[src/rtl/lt_gamma_sched_if.sv]
// Host-side handshake bundle for lt_gamma_sched.
//   in_valid/in_ready   : operand-pair handshake (host -> sequencer)
//   in_a, in_a_inf      : operand a edge time, or never (inf)
//   in_b, in_b_inf      : operand b edge time, or never (inf)
//   out_valid/out_ready : result handshake (sequencer -> host)
//   res_time, res_inf   : decoded q edge time, or no edge in the window
// The slave modport is the sequencer side; master is the host side.
interface lt_gamma_sched_if #(
    parameter int unsigned VAL_W = 4
) ();
    logic             in_valid;
    logic             in_ready;
    logic [VAL_W-1:0] in_a;
    logic             in_a_inf;
    logic [VAL_W-1:0] in_b;
    logic             in_b_inf;
    logic             out_valid;
    logic             out_ready;
    logic [VAL_W-1:0] res_time;
    logic             res_inf;

    modport slave (
        input  in_valid,
        output in_ready,
        input  in_a,
        input  in_a_inf,
        input  in_b,
        input  in_b_inf,
        output out_valid,
        input  out_ready,
        output res_time,
        output res_inf
    );

    modport master (
        output in_valid,
        input  in_ready,
        output in_a,
        output in_a_inf,
        output in_b,
        output in_b_inf,
        input  out_valid,
        output out_ready,
        input  res_time,
        input  res_inf
    );
endinterface

[src/rtl/lt_gamma_sched.sv]
// Sequencer for one rising-edge less_than race-logic unit.
// Accepts an operand pair, pulses the unit's set, drives each operand as a rising step at its
// edge time inside a GAMMA_CYCLE_WIDTH-cycle window, records the first cycle q was sampled high
// and returns that time (or inf) over a valid/ready handshake.
// Ports:
//   aclk, grst : clock; synchronous active-high reset
//   host       : lt_gamma_sched_if slave (operand and result handshakes)
//   lt_set     : unit set pulse (one cycle before the window)
//   lt_a, lt_b : unit operand inputs (monotonic steps within the window)
//   lt_q       : unit output, sampled at the edge closing each window cycle
//   busy       : sequencer is not idle
// All outputs are registered.
module lt_gamma_sched #(
    parameter int unsigned GAMMA_CYCLE_WIDTH = 16,
    parameter int unsigned PULSE_WIDTH       = 8,
    parameter int unsigned VAL_W             = $clog2(GAMMA_CYCLE_WIDTH)
) (
    input  logic              aclk,
    input  logic              grst,
    lt_gamma_sched_if.slave   host,
    output logic              lt_set,
    output logic              lt_a,
    output logic              lt_b,
    input  logic              lt_q,
    output logic              busy
);

    if (GAMMA_CYCLE_WIDTH < 2) begin : g_bad_gamma
        $error("GAMMA_CYCLE_WIDTH must be at least 2");
    end
    // The unit's q pulse length does not matter here: only the first high sample counts.
    if (PULSE_WIDTH < 1) begin : g_bad_pulse
        $error("PULSE_WIDTH must be at least 1");
    end

    // One extra bit so the t >= a compare at the last window cycle cannot wrap.
    localparam int unsigned TW = VAL_W + 1;
    localparam logic [TW-1:0] TLast = TW'(GAMMA_CYCLE_WIDTH - 1);

    typedef enum logic [1:0] {
        StIdle,
        StSet,
        StRun,
        StDone
    } state_e;

    state_e state_q, state_d;

    logic [TW-1:0]    t_q, t_d;
    logic [VAL_W-1:0] a_q, a_d;
    logic [VAL_W-1:0] b_q, b_d;
    logic             a_inf_q, a_inf_d;
    logic             b_inf_q, b_inf_d;

    logic             in_ready_q, in_ready_d;
    logic             out_valid_q, out_valid_d;
    logic             lt_set_q, lt_set_d;
    logic             lt_a_q, lt_a_d;
    logic             lt_b_q, lt_b_d;
    logic [VAL_W-1:0] res_time_q, res_time_d;
    logic             res_inf_q, res_inf_d;
    logic             busy_q, busy_d;

    logic             run_d;

    // Next-state and datapath.
    always_comb begin
        state_d    = state_q;
        t_d        = t_q;
        a_d        = a_q;
        b_d        = b_q;
        a_inf_d    = a_inf_q;
        b_inf_d    = b_inf_q;
        res_time_d = res_time_q;
        res_inf_d  = res_inf_q;

        unique case (state_q)
            StIdle: begin
                if (host.in_valid && in_ready_q) begin
                    a_d        = host.in_a;
                    a_inf_d    = host.in_a_inf;
                    b_d        = host.in_b;
                    b_inf_d    = host.in_b_inf;
                    // Result starts as "no edge seen" for the coming window.
                    res_time_d = '0;
                    res_inf_d  = 1'b1;
                    state_d    = StSet;
                end
            end
            StSet: begin
                t_d     = '0;
                state_d = StRun;
            end
            StRun: begin
                // res_inf_q still high means q has not been seen high yet in this window.
                if (lt_q && res_inf_q) begin
                    res_time_d = t_q[VAL_W-1:0];
                    res_inf_d  = 1'b0;
                end
                if (t_q == TLast) begin
                    state_d = StDone;
                end else begin
                    t_d = t_q + 1'b1;
                end
            end
            StDone: begin
                if (host.out_ready) begin
                    state_d = StIdle;
                end
            end
            default: begin
                state_d = StIdle;
            end
        endcase
    end

    // Registered outputs are derived from the state being entered so that they line up
    // with that state's cycle.
    always_comb begin
        run_d       = (state_d == StRun);
        in_ready_d  = (state_d == StIdle);
        busy_d      = (state_d != StIdle);
        lt_set_d    = (state_d == StSet);
        out_valid_d = (state_d == StDone);
        lt_a_d      = run_d && !a_inf_d && (t_d >= {1'b0, a_d});
        lt_b_d      = run_d && !b_inf_d && (t_d >= {1'b0, b_d});
    end

    always_ff @(posedge aclk) begin
        if (grst) begin
            state_q     <= StIdle;
            t_q         <= '0;
            a_q         <= '0;
            b_q         <= '0;
            a_inf_q     <= 1'b0;
            b_inf_q     <= 1'b0;
            in_ready_q  <= 1'b1;
            out_valid_q <= 1'b0;
            lt_set_q    <= 1'b0;
            lt_a_q      <= 1'b0;
            lt_b_q      <= 1'b0;
            res_time_q  <= '0;
            res_inf_q   <= 1'b0;
            busy_q      <= 1'b0;
        end else begin
            state_q     <= state_d;
            t_q         <= t_d;
            a_q         <= a_d;
            b_q         <= b_d;
            a_inf_q     <= a_inf_d;
            b_inf_q     <= b_inf_d;
            in_ready_q  <= in_ready_d;
            out_valid_q <= out_valid_d;
            lt_set_q    <= lt_set_d;
            lt_a_q      <= lt_a_d;
            lt_b_q      <= lt_b_d;
            res_time_q  <= res_time_d;
            res_inf_q   <= res_inf_d;
            busy_q      <= busy_d;
        end
    end

    assign host.in_ready  = in_ready_q;
    assign host.out_valid = out_valid_q;
    assign host.res_time  = res_time_q;
    assign host.res_inf   = res_inf_q;
    assign lt_set         = lt_set_q;
    assign lt_a           = lt_a_q;
    assign lt_b           = lt_b_q;
    assign busy           = busy_q;

endmodule
[src/flat_wrapper.sv]
// flat-port wrapper written by rule: the top's interface ports become plain ports
module lt_gamma_sched_flat 
#(
    parameter int unsigned GAMMA_CYCLE_WIDTH = 16,
    parameter int unsigned PULSE_WIDTH       = 8,
    parameter int unsigned VAL_W             = $clog2(GAMMA_CYCLE_WIDTH)
)
  (aclk, grst, lt_set, lt_a, lt_b, lt_q, busy, host_in_valid, host_in_ready, host_in_a, host_in_a_inf, host_in_b, host_in_b_inf, host_out_valid, host_out_ready, host_res_time, host_res_inf);
  lt_gamma_sched_if #(.VAL_W(VAL_W)) host_i ();
  input  logic aclk;
  input  logic grst;
  output logic lt_set;
  output logic lt_a;
  output logic lt_b;
  input  logic lt_q;
  output logic busy;
  input wire logic [$bits(host_i.in_valid)-1:0] host_in_valid;
  output wire logic [$bits(host_i.in_ready)-1:0] host_in_ready;
  input wire logic [$bits(host_i.in_a)-1:0] host_in_a;
  input wire logic [$bits(host_i.in_a_inf)-1:0] host_in_a_inf;
  input wire logic [$bits(host_i.in_b)-1:0] host_in_b;
  input wire logic [$bits(host_i.in_b_inf)-1:0] host_in_b_inf;
  output wire logic [$bits(host_i.out_valid)-1:0] host_out_valid;
  input wire logic [$bits(host_i.out_ready)-1:0] host_out_ready;
  output wire logic [$bits(host_i.res_time)-1:0] host_res_time;
  output wire logic [$bits(host_i.res_inf)-1:0] host_res_inf;
  assign host_i.in_valid = host_in_valid;
  assign host_in_ready = host_i.in_ready;
  assign host_i.in_a = host_in_a;
  assign host_i.in_a_inf = host_in_a_inf;
  assign host_i.in_b = host_in_b;
  assign host_i.in_b_inf = host_in_b_inf;
  assign host_out_valid = host_i.out_valid;
  assign host_i.out_ready = host_out_ready;
  assign host_res_time = host_i.res_time;
  assign host_res_inf = host_i.res_inf;
  lt_gamma_sched #(.GAMMA_CYCLE_WIDTH(GAMMA_CYCLE_WIDTH), .PULSE_WIDTH(PULSE_WIDTH), .VAL_W(VAL_W)) u_core (.aclk(aclk), .grst(grst), .host(host_i), .lt_set(lt_set), .lt_a(lt_a), .lt_b(lt_b), .lt_q(lt_q), .busy(busy));
endmodule
[config.mk]
export PLATFORM = asap7
export DESIGN_NAME = lt_gamma_sched_flat
export DESIGN_NICKNAME = d
export VERILOG_FILES = /design/src/rtl/lt_gamma_sched_if.sv /design/src/rtl/lt_gamma_sched.sv /design/src/flat_wrapper.sv
export SDC_FILE = /design/constraint.sdc
export NUM_CORES = 1
export LEC_CHECK = 0
export ABC_CLOCK_PERIOD_IN_PS = 420
export BUFFER_PORTS_ARGS = -buffer_cell BUFx2_ASAP7_75t_R
export CAP_MARGIN = 15
export CORE_UTILIZATION = 57
export CORNER = BC
export DETAILED_ROUTE_END_ITERATION = 7
export PLACE_DENSITY_LB_ADDON = 0.05
export SYNTH_ARGS = -nofsm -noshare
export SYNTH_HDL_FRONTEND = slang
export SYNTH_SLANG_ARGS = --single-unit
export TNS_END_PERCENT = 1
[constraint.sdc]
# times in ps, capacitances in fF
create_clock -name aclk -period 420 [get_ports aclk]
set_clock_uncertainty 10 [all_clocks]
set_input_delay 84 -clock aclk [delete_from_list [all_inputs] [get_ports aclk]]
set_output_delay 84 -clock aclk [all_outputs]
set_load 0.5 [all_outputs]
Word level (Yosys, flattened, before mapping)
Index checks and enable logic that the tools add are counted.
{ "word_totals": {"out_inout_bits": 11, "input_bits": 15, "word_cells": 59, "register_bits": 28} }
{ "classes": {"eq_ne": 9, "order_cmp": 2, "addsub": 1, "n_mux": 20, "reduce_logical": 13} }
{ "ops": {"columns": ["cell", "count"], "rows": [
  ["two-way mux 4 bit", 6],
  ["greater-or-equal comparator 5 x 4 -> 1 bit", 2],
  ["one-hot mux 5 bit (2 select lines)", 1],
  ["equality test 2 bit, second input constant", 4],
  ["one-hot mux 2 bit (4 select lines)", 1],
  ["one-hot mux 4 bit (2 select lines)", 1],
  ["logical AND 1 bit", 6],
  ["two-way mux 1 bit", 6],
  ["two-way mux 2 bit", 3],
  ["adder 5 x 1 -> 5 bit, second input constant", 1],
  ["equality test 5 x 4 -> 1 bit, second input constant", 1],
  ["two-way mux 5 bit", 1],
  ["equality test 2 x 1 -> 1 bit, second input constant", 2],
  ["zero test 2 bit", 2],
  ["!= test 2 x 1 -> 1 bit, second input constant", 2],
  ["nonzero test 2 bit", 2],
  ["AND reduction 3 bit", 1],
  ["zero test 1 bit", 2],
  ["one-hot mux 1 bit (2 select lines)", 1]
]} }

Longest topological paths before layout
Gate-level depths: netlist of the first run.
{ "logic_depth": {"depth_word": 6, "mapped_depth": 8, "mapped_depth_nobuf": 6} }

Worst setup path before layout of the first run
Ideal clock, no wire load.
{ "synth_path": {"path_type": "input port to flip-flop", "from": "input host_in_valid", "to": "register u_core.lt_a_q, in the netlist u_core.lt_a", "required_time_ps": 394.8, "setup_slack_ps": 190.6, "arrival_ps": 204.2, "cell_stages": 6, "path_buffers": 0, "setup_time_ps": 15.2, "cell_sequence": "INVx1 OR4x2 AO21x1 MAJx2 OA211x2 OAI21x1"} }
{ "synth_between": {"elab_chain_cells": 6, "word_cells_on_any_way": 12, "classes_between": "order compare (1); eq/ne (1); mux (6); reduce/logical (4)"} }
{ "synth_rtl": {"columns": ["item", "line", "rtl"], "rows": [
  ["start: declaration", "flat_wrapper.sv:17", "input wire logic [$bits(host_i.in_valid)-1:0] host_in_valid;"],
  ["logical AND 1 bit (*)", "lt_gamma_sched.sv:79", "if (host.in_valid && in_ready_q) begin"],
  ["branches (longest 4 deep; another with greater-or-equal comparator 5 x 4 -> 1 bit)", null, null],
  ["logical AND 1 bit (*)", "lt_gamma_sched.sv:125", "lt_a_d = run_d && !a_inf_d && (t_d >= {1'b0, a_d});"],
  ["end signal: assignment", "lt_gamma_sched.sv:155", "lt_a_q <= lt_a_d;"],
  ["end: declaration", "lt_gamma_sched.sv:58", "logic lt_a_q, lt_a_d;"]
]} }
Mark *: on every way between the ends.
A chain may end at the register's enable or synchronous reset.

Worst setup path after layout of the first run
{ "layout_path": {"from": "register u_core.state_q[1]", "to": "register u_core.lt_a_q, in the netlist u_core.lt_a"} }
{ "layout_between": {"elab_chain_cells": 5, "word_cells_on_any_way": 16, "classes_between": "order compare (1); eq/ne (4); mux (7); reduce/logical (4)"} }
{ "layout_rtl": {"columns": ["item", "line", "rtl"], "rows": [
  ["start: declaration", "lt_gamma_sched.sv:47", "state_e state_q, state_d;"],
  ["start signal: assignment", "lt_gamma_sched.sv:131", "state_q <= StIdle;"],
  ["start signal: assignment", "lt_gamma_sched.sv:146", "state_q <= state_d;"],
  ["branches (longest 4 deep; another with greater-or-equal comparator 5 x 4 -> 1 bit)", null, null],
  ["logical AND 1 bit (*)", "lt_gamma_sched.sv:125", null]
]} }
Marks and branches as above.

==> results.sh, run 1 <==
export IMPL_yosysWarnings=1
export IMPL_drt_initial_drc_count=17
export IMPL_grt_pass1_vias=1373
export IMPL_synth_ff_type="DFFHQNx1"
export IMPL_async_flop_share_pct=0
export IMPL_die_y_um=8.06
export IMPL_h_tree_depth=1
export IMPL_crit_path_end_kind="flop"
export IMPL_cp_required_ps=439
export IMPL_fin_nets=201
export IMPL_relSlewSlack_pct=67.0
export IMPL_vias_per_cell=6.22
export IMPL_dieArea_um2=64.9
export IMPL_routed_wl_um=362
export IMPL_drc=0
export IMPL_critPathKind="reg -> reg"
export IMPL_cp_max_fo=21
export IMPL_cts_tree="done"
export IMPL_ys_seq_elements=28
export IMPL_placed_cells=225
export IMPL_drtPass1Iterations=3
export IMPL_synth_avg_cell_area_um2=0.127
export IMPL_period_needed_ps=277
export IMPL_cts_root_buf="BUFx2"
export IMPL_syn_num_nets=180
export IMPL_final_area_um2=23.4
export IMPL_fill_cells=208
export IMPL_routedWlPerCell_um=1.58
export IMPL_cp_start_kind="flop"
export IMPL_multiInputGateArea_um2=10.4
export IMPL_synthCells=165
export IMPL_clk_latency_ps=38
export IMPL_finalNonFillerCells=229
export IMPL_ios=26
export IMPL_n_antenna_cell=0
export IMPL_fin_crit_sh_pct=65.9
export IMPL_synth_area_um2=20.9
export IMPL_cts_made_buffers=3
export IMPL_vias=1425
export IMPL_clkSlewWorstSetupHoldPaths_ps=36
export IMPL_rows=22
export IMPL_holdBufCountCts=0
export IMPL_setup_tns_ps=0
export IMPL_power_density_nw_per_um2=9390
export IMPL_cts_num_sinks=28
export IMPL_detail_route_antenna_nets=0
export IMPL_cts_setup_buffers=0
export IMPL_maxCapViolations=0
export IMPL_grt_max_degree=22
export IMPL_worst_slack_ps=143
export IMPL_grt_use_total_pct=7.04
export IMPL_synthToLayoutAreaGrowth_pct=11.8
export IMPL_post_dp_cell_area_um2=23.1
export IMPL_yosysUniqueCellTypes=31
export IMPL_drive_above_1_share_pct=31.4
export IMPL_overflow=0
export IMPL_tightestPinTransition_ps=106
export IMPL_arrival_ps=296
export IMPL_initial_core_util_pct=58.8
export IMPL_max_clock_path_buffers=2
export IMPL_status="finished clean"
export IMPL_fp_dieW_um=8.06
export IMPL_regArea_um2=8.16
export IMPL_vdd_ir_drop_max_uv=2450
export IMPL_grt_pass1_wl_um=599
export IMPL_leakagePower_uw=0.0135
export IMPL_hold_class="reg -> reg"
export IMPL_final_setup_viol_count=0
export IMPL_ys_seq_area_share_pct=39.0
export IMPL_slew_viol_final=0
export IMPL_core_area_um2=35.6
export IMPL_r2r_setup_slack_ps=143
export IMPL_dp_slack_ps=147
export IMPL_cts_repair_resized=0
export IMPL_port_buffers=25
export IMPL_dp_hpwl_um=281
export IMPL_hold_viol=0
export IMPL_clock_fmax_mhz=3610
export IMPL_rsz0062_at_grt="false"
export IMPL_gp_routability_congestion=0.484
[path summary, 6_finish.rpt]
| kind | start | to | depth (start not counted) |
|---|---|---|---|
| min reg2reg | u_core.a_q[0] | u_core.a_q[0] | 1 |
| min | u_core.a_q[0] | u_core.a_q[0] | 1 |
| max reg2reg | u_core.state_q[1] | u_core.lt_a | 6 |
| max | u_core.state_q[1] | u_core.lt_a | 6 |
[cells in the mapped netlist, types with 3 or more instances]
cell / number / area [um2]
OR5x1: 4 / 0.467
AOI211x1: 4 / 0.700
NOR2x1: 9 / 0.787
AO21x1: 12 / 1.05
NAND2x1: 5 / 0.437
OR3x1: 12 / 1.05
AND3x1: 3 / 0.262
INVx1: 27 / 1.18
DFFHQNx1: 28 / 8.16
OAI21x1: 5 / 0.583
OA211x2: 4 / 0.467
AOI21x1: 6 / 0.700
BUFx2: 4 / 0.292
AND5x1: 5 / 0.583
AND2x2: 9 / 0.787
OR2x2: 6 / 0.525
BUFx6f: 4 / 0.583
[registers in the layout, indices dropped and copies added, names as in the netlist]
signal,count
u_core.host.in_ready,1
u_core.busy,1
u_core.host.res_time,4
u_core.host.res_inf,1
u_core.lt_set,1
u_core.a_q,4
u_core.a_inf_q,1
u_core.lt_a,1
u_core.t_q,5
u_core.b_q,4
u_core.host.out_valid,1
u_core.state_q,2
u_core.b_inf_q,1
u_core.lt_b,1
[routing by layer]
metal	wire (um)	part of all wire, %	vias up	track usage (%)
M3	181	50	61	14.5
M4	28	7.7	13	2.58
M1	-	-	606	-
M5	8	2.2	0	1.92
M6	0	0	0	0
M2	143	40	745	15.1
M7	0	0	-	0
[placed cells by master, fill, tap and decap left out, drive strengths merged]
master  netlist  final
AND5          6      6
AOI211        4      4
NOR2          9      9
AO21         12     12
AO221         1      1
AND3          3      3
AND2          9      9
AOI21         6      6
BUF           9     29
AND4          1      1
OR2           6      6
MAJ           2      2
OA33          1      1
OA21          2      2
XNOR2         1      1
AOI22         2      2
OR3          12     12
OR5           4      4
OAI21         5      5
DFFHQN       28     28
AO32          1      1
OR4           3      3
INV          29     29
NAND2         5      5
OA211         4      4
[critical path, stage by stage, from the launching register on]
cell      delay, ps
DFFHQNx1         85
INVx1            27
OR4x2            58
AO21x1           26
MAJx2            22
OA211x2          26
OAI21x1           9
[cell type report]
| class | instances | area share [%] |
|---|---|---|
| clock buffer | 4 | 1.43 |
| inverter | 29 | 5.79 |
| multi-input combinational | 99 | 44.6 |
| sequential | 28 | 34.9 |
| tap | 44 | 5.48 |
| timing repair buffer | 25 | 7.79 |
[kinds of logic (layout without fill, tap and decap cells)]
group | after synthesis | in the layout | synth area share, %
AOI/OAI and AO/OA | 38 | 38 | 21.0
xor gates and xnor gates | 1 | 1 | 0.767
adders and majority gates | 2 | 2 | 1.25
buffers and inverters | 38 | 58 | 11.1
DFF | 28 | 28 | 39.0
and+or+nand+nor | 58 | 58 | 26.8
[report_power, final]
part / switching (uW) / internal, uW
Sequential: 8.55 / 112
Combinational: 26.8 / 26.8
Clock: 30.1 / 15.6
[metrics by stage]
step | hold WS, ps | util, % | power, uW
floorplan | 30.6 | - | 173
global placement | 32.3 | 64.8 | 177
detailed placement | 32.2 | 64.8 | 178
CTS | 34.5 | 65.7 | 220
global route | 36.2 | 65.7 | 226
finish | 34.4 | 65.7 | 220
No activity file was read; power rests on OpenSTA's default activity.
==> inputs of run 2 (changes only) <==
- ABC_CLOCK_PERIOD_IN_PS: 420 -> 246
- CORE_UTILIZATION: 57 -> 51
- clock period: 420 -> 246 ps (I/O delays scaled with it)
==> run 2 against run 1 <==
Wire length rose by 1.7%. Sequential share of layout area decreased by 1.1 points. Cell area rose by 3.1%. Register-to-register slack worse by 120 ps. Setup slack got worse by 120 ps. Highest routed layer unchanged. Critical endpoint unchanged. Combinational power up 92%. Global-route usage down 0.12 points.
==> results.sh, run 2 (synthesis results as in run 1) <==
export IMPL_status="finished clean"
export IMPL_tightestPinTransition_ps=59.9
export IMPL_top_register="u_core.t_q"
export IMPL_min_delay_start="grst"
export IMPL_fp_dieW_um=8.41
export IMPL_largest_reg_flops=5
export IMPL_period_needed_ps=223
export IMPL_die_y_um=8.41
export IMPL_detail_route_antenna_nets=0
export IMPL_clkSlewWorstSetupHoldPaths_ps=33
export IMPL_initial_core_util_pct=52.9
export IMPL_leakagePower_uw=0.0143
export IMPL_core_area_um2=39.6
export IMPL_switchingPower_uw=113
export IMPL_crit_path_end_kind="flop"
export IMPL_routedWlPerCell_um=1.55
export IMPL_gp_routability_congestion=0.486
export IMPL_cp_cell_sequence="BUFx3 > AND4x1 > NOR2x1 > AO21x1 > OA211x2 > OAI21x1"
export IMPL_clock_fmax_mhz=4480
export IMPL_cp_max_fo=15
export IMPL_swShare_pct=29.6
export IMPL_drtPass1Iterations=2
export IMPL_cts_setup_buffers=0
export IMPL_layout_common_cells="BUFx2 (28), DFFHQNx1 (28), INVx1 (27), AO21x1 (12), OR3x1 (12)"
export IMPL_vias=1506
export IMPL_rsz0062_at_grt="false"
export IMPL_cts_made_buffers=3
export IMPL_max_clock_path_buffers=2
export IMPL_min_path_cells=2
export IMPL_cts_repair_resized=0
export IMPL_dp_hpwl_um=300
export IMPL_n_antenna_cell=0
export IMPL_final_area_um2=24.1
export IMPL_cp_num_buf_inv=1
export IMPL_drt_initial_drc_count=30
export IMPL_post_dp_cell_area_um2=23.8
export IMPL_p_int_uw=269
export IMPL_grt_max_degree=16
export IMPL_hold_viol=0
export IMPL_final_setup_viol_count=0
export IMPL_vdd_ir_drop_max_uv=4310
export IMPL_clkPwrFrac_pct=20.5
export IMPL_fin_crit_sh_pct=90.6
export IMPL_hold_class="in -> reg"
export IMPL_critPathKind="reg -> reg"
export IMPL_cp_required_ps=265
export IMPL_slowest_stage="DFFHQNx1"
export IMPL_grt_use_total_pct=6.92
export IMPL_vias_per_cell=6.33
export IMPL_cts_tree="done"
export IMPL_routed_wl_um=368
export IMPL_maxCapViolations=0
export IMPL_cts_root_buf="BUFx2"
export IMPL_grt_pass1_vias=1411
export IMPL_power_density_nw_per_um2=15800
export IMPL_clk_latency_ps=38
export IMPL_synthToLayoutAreaGrowth_pct=15.3
export IMPL_ios=26
export IMPL_overflow=0
export IMPL_holdPathEnd="u_core.host.res_time[2]"
export IMPL_slew_viol_final=0
export IMPL_seq_power_share_pct=52.5
export IMPL_cp_start_kind="flop"
export IMPL_port_buffers=25
export IMPL_grt_pass1_wl_um=624
export IMPL_drc=0
export IMPL_arrival_ps=242
export IMPL_cp_slowest_stage_delay_ps=55
export IMPL_rr_endpoint="u_core.lt_a"
export IMPL_rr_worst_depth=6
export IMPL_h_tree_depth=1
export IMPL_drive_above_1_share_pct=33.9
export IMPL_dieArea_um2=70.6
export IMPL_cp_top_family="simple AND/OR/NAND/NOR gates"
export IMPL_setup_tns_ps=0
export IMPL_worst_r2r_startpoint="u_core.state_q[0]"
export IMPL_power_total_uw=382
export IMPL_fin_nets=208
export IMPL_p_comb_share_pct=27.0
export IMPL_relSlewSlack_pct=81.3
export IMPL_holdBufCountCts=0
export IMPL_rows=23
export IMPL_cts_num_sinks=28
export IMPL_r2r_setup_slack_ps=23
## run 2: cell count changes in the layout (fill, tap and decap cells not counted), sizes merged
| cell | change |
|---|---|
| BUF | +7 |
## run 2: final cells by class
type | instances | area (um2)
Fill cell | 234 | 15.4
Multi-Input combinational cell | 99 | 10.4
Sequential cell | 28 | 8.16
Timing Repair Buffer | 32 | 2.49
Inverter | 29 | 1.36
Tap cell | 46 | 1.34
Clock buffer | 4 | 0.335
## run 2: worst max path at each step
stage | cells after the start | slack (ps) | to | startpoint
2_1_floorplan | 6 | 46 | u_core.lt_a | u_core.state_q[1]
3_3_place_gp | 6 | 27 | u_core.lt_a | u_core.state_q[0]
3_5_place_dp | 6 | 27 | u_core.lt_a | u_core.state_q[0]
4_1_cts | 6 | 25 | u_core.lt_a | u_core.state_q[0]
5_1_grt | 6 | 17 | u_core.lt_a | u_core.state_q[0]
6_report | 6 | 23 | u_core.lt_a | u_core.state_q[0]
## run 2: layer usage
| layer | GRT usage [%] | vias to the layer above | wire length, um |
|---|---|---|---|
| M7 | 0 | - | 0 |
| M6 | 0 | 0 | 0 |
| M5 | 1.76 | 0 | 8 |
| M4 | 2.52 | 12 | 34 |
| M3 | 14.2 | 79 | 178 |
| M2 | 15.2 | 795 | 147 |
| M1 | - | 620 | - |
## run 2: power by group through the flow
| stage | registers, uW | logic, uW | clock network [uW] |
|---|---|---|---|
| finish | 201 | 103 | 78.1 |
| global route | 201 | 108 | 83.5 |
| CTS | 201 | 103 | 79.0 |
| detailed placement | 207 | 103 | 0 |
| global placement | 207 | 102 | 0 |
| floorplan | 204 | 90.8 | 0 |
## run 2: through the flow
step	hold WS (ps)	setup slack (ps)	util, %	std cells
global placement	31.8	27.5	60.1	234
finish	15.6	23.0	61.0	238
CTS	14.6	24.8	61.0	238
floorplan	30.6	46.4	-	165
global route	14.1	17.4	61.0	238
detailed placement	32.6	26.7	60.1	234
==> inputs of run 3 (changes only) <==
- CORE_UTILIZATION: 51 -> 35
==> run 3 against run 2 <==
Final cell count is 3.4% higher. Critical path type unchanged. Sequential share of layout area is 0.16 points lower. Clock power is 3% higher. Via count is 1.5% lower. Non-clock buffer count is 2 lower. Cell area is 0.48% higher. Setup slack better by 0.60 ps. Global-route usage is 1.8 points lower. Critical endpoint unchanged.
==> results.sh, run 3 (synthesis results as in run 1) <==
export IMPL_max_clock_path_buffers=2
export IMPL_cts_setup_buffers=0
export IMPL_grt_pass1_vias=1449
export IMPL_die_y_um=9.73
export IMPL_cp_max_fo=20
export IMPL_cp_num_buf_inv=1
export IMPL_rows=28
export IMPL_cp_slowest_stage_delay_ps=44
export IMPL_final_area_um2=24.2
export IMPL_hold_viol=0
export IMPL_critPathKind="reg -> reg"
export IMPL_arrival_ps=243
export IMPL_drt_m2_wl_um=163
export IMPL_cts_tree="done"
export IMPL_tightestPinTransition_ps=59.7
export IMPL_final_setup_viol_count=0
export IMPL_post_dp_cell_area_um2=23.9
export IMPL_vdd_ir_drop_max_uv=3070
export IMPL_drt_initial_drc_count=24
export IMPL_m3WireLength_um=179
export IMPL_leakagePower_uw=0.0141
export IMPL_slowest_stage="DFFHQNx1"
export IMPL_fill_cells=319
export IMPL_drtPass1Iterations=2
export IMPL_setup_tns_ps=0
export IMPL_port_buffers=25
export IMPL_fin_nets=206
export IMPL_wl_m4_um=30
export IMPL_slew_viol_final=0
export IMPL_overflow=0
export IMPL_hold_class="in -> reg"
export IMPL_dieArea_um2=94.7
export IMPL_dp_hpwl_um=303
export IMPL_holdBufCountCts=0
export IMPL_gp_routability_congestion=0.492
export IMPL_cts_num_sinks=28
export IMPL_routedWlPerCell_um=1.57
export IMPL_largest_reg_flops=5
export IMPL_multiInputGateArea_um2=10.4
export IMPL_ios=26
export IMPL_clkSlewWorstSetupHoldPaths_ps=37
export IMPL_cts_made_buffers=3
export IMPL_status="finished clean"
export IMPL_synthToLayoutAreaGrowth_pct=15.9
export IMPL_top_register="u_core.t_q"
export IMPL_maxCapViolations=0
export IMPL_cpMostUsedCell="OR5x1"
export IMPL_core_area_um2=58.0
export IMPL_relSlewSlack_pct=81.3
export IMPL_cp_required_ps=267
export IMPL_fp_dieW_um=9.73
export IMPL_fin_crit_sh_pct=90.4
export IMPL_vias_per_cell=6.03
export IMPL_dp_slack_ps=24.8
export IMPL_power_density_nw_per_um2=15800
export IMPL_period_needed_ps=222
export IMPL_h_tree_depth=1
export IMPL_routed_wl_um=386
export IMPL_cp_cell_sequence="BUFx3 > OR2x2 > OR5x1 > NOR2x1 > OR5x1 > AO221x1 > OAI21x1"
export IMPL_grt_max_degree=21
export IMPL_cts_root_buf="BUFx2"
export IMPL_cp_top_family="simple AND/OR/NAND/NOR gates"
export IMPL_grt_pass1_wl_um=632
export IMPL_clk_latency_ps=39
export IMPL_regArea_um2=8.16
export IMPL_crit_path_end_kind="flop"
export IMPL_vias=1484
export IMPL_detail_route_antenna_nets=0
export IMPL_grt_use_total_pct=5.09
export IMPL_layout_common_cells="BUFx2 (28), DFFHQNx1 (28), INVx1 (27), AO21x1 (12), OR3x1 (12)"
export IMPL_drive_above_1_share_pct=33.2
export IMPL_drc=0
export IMPL_rsz0062_at_grt="false"
export IMPL_n_antenna_cell=0
export IMPL_cts_repair_resized=0
export IMPL_clock_fmax_mhz=4500
export IMPL_cp_start_kind="flop"
export IMPL_initial_core_util_pct=36.1
export IMPL_worst_slack_ps=23.6
==> run 3: final timing paths <==
kind / start / end / slack [ps] / cells past startpoint
max: u_core.state_q[1] / u_core.lt_a / 24 / 7
min: grst / u_core.b_q[0] / 13 / 2
max reg2reg: u_core.state_q[1] / u_core.lt_a / 24 / 7
min reg2reg: u_core.b_q[0] / u_core.b_q[0] / 34 / 1
==> run 3: power breakdown <==
part / total, uW / switching, uW / internal, uW
combinational: 102 / 52.2 / 49.5
sequential: 200 / 9.00 / 191
clock: 80.1 / 53.6 / 26.6
==> run 3: per-stage QoR <==
step	power, uW	util (%)	hold slack, ps	std cells
floorplan	295	-	30.6	165
global placement	309	41.2	32.3	242
detailed placement	309	41.2	31.9	242
CTS	385	41.8	13.4	246
global route	393	41.8	13.1	246
finish	382	41.8	13.1	246
==> run 3: final cells by class <==
class	count	share of cell area, %
clock buffer	4	1.38
inverter	29	5.59
timing repair buffer	30	9.56
tap	56	6.73
multi-input combinational	99	43.1
sequential	28	33.7
==> run 3: worst register-to-register path: cells and delay by family (launching register included) <==
kind / cells / stage delay, ps
simple gates: 4 / 99
buf+inv: 1 / 28
flops: 1 / 44
compound gates: 2 / 34
==> run 3: routing by layer <==
| metal | up-vias | global-route usage (%) | part of all wire [%] |
|---|---|---|---|
| M1 | 616 | - | - |
| M2 | 785 | 11.4 | 42 |
| M3 | 69 | 9.77 | 46 |
| M4 | 14 | 1.81 | 7.8 |
| M5 | 0 | 1.76 | 3.4 |
| M6 | 0 | 0 | 0 |
| M7 | - | 0 | 0 |
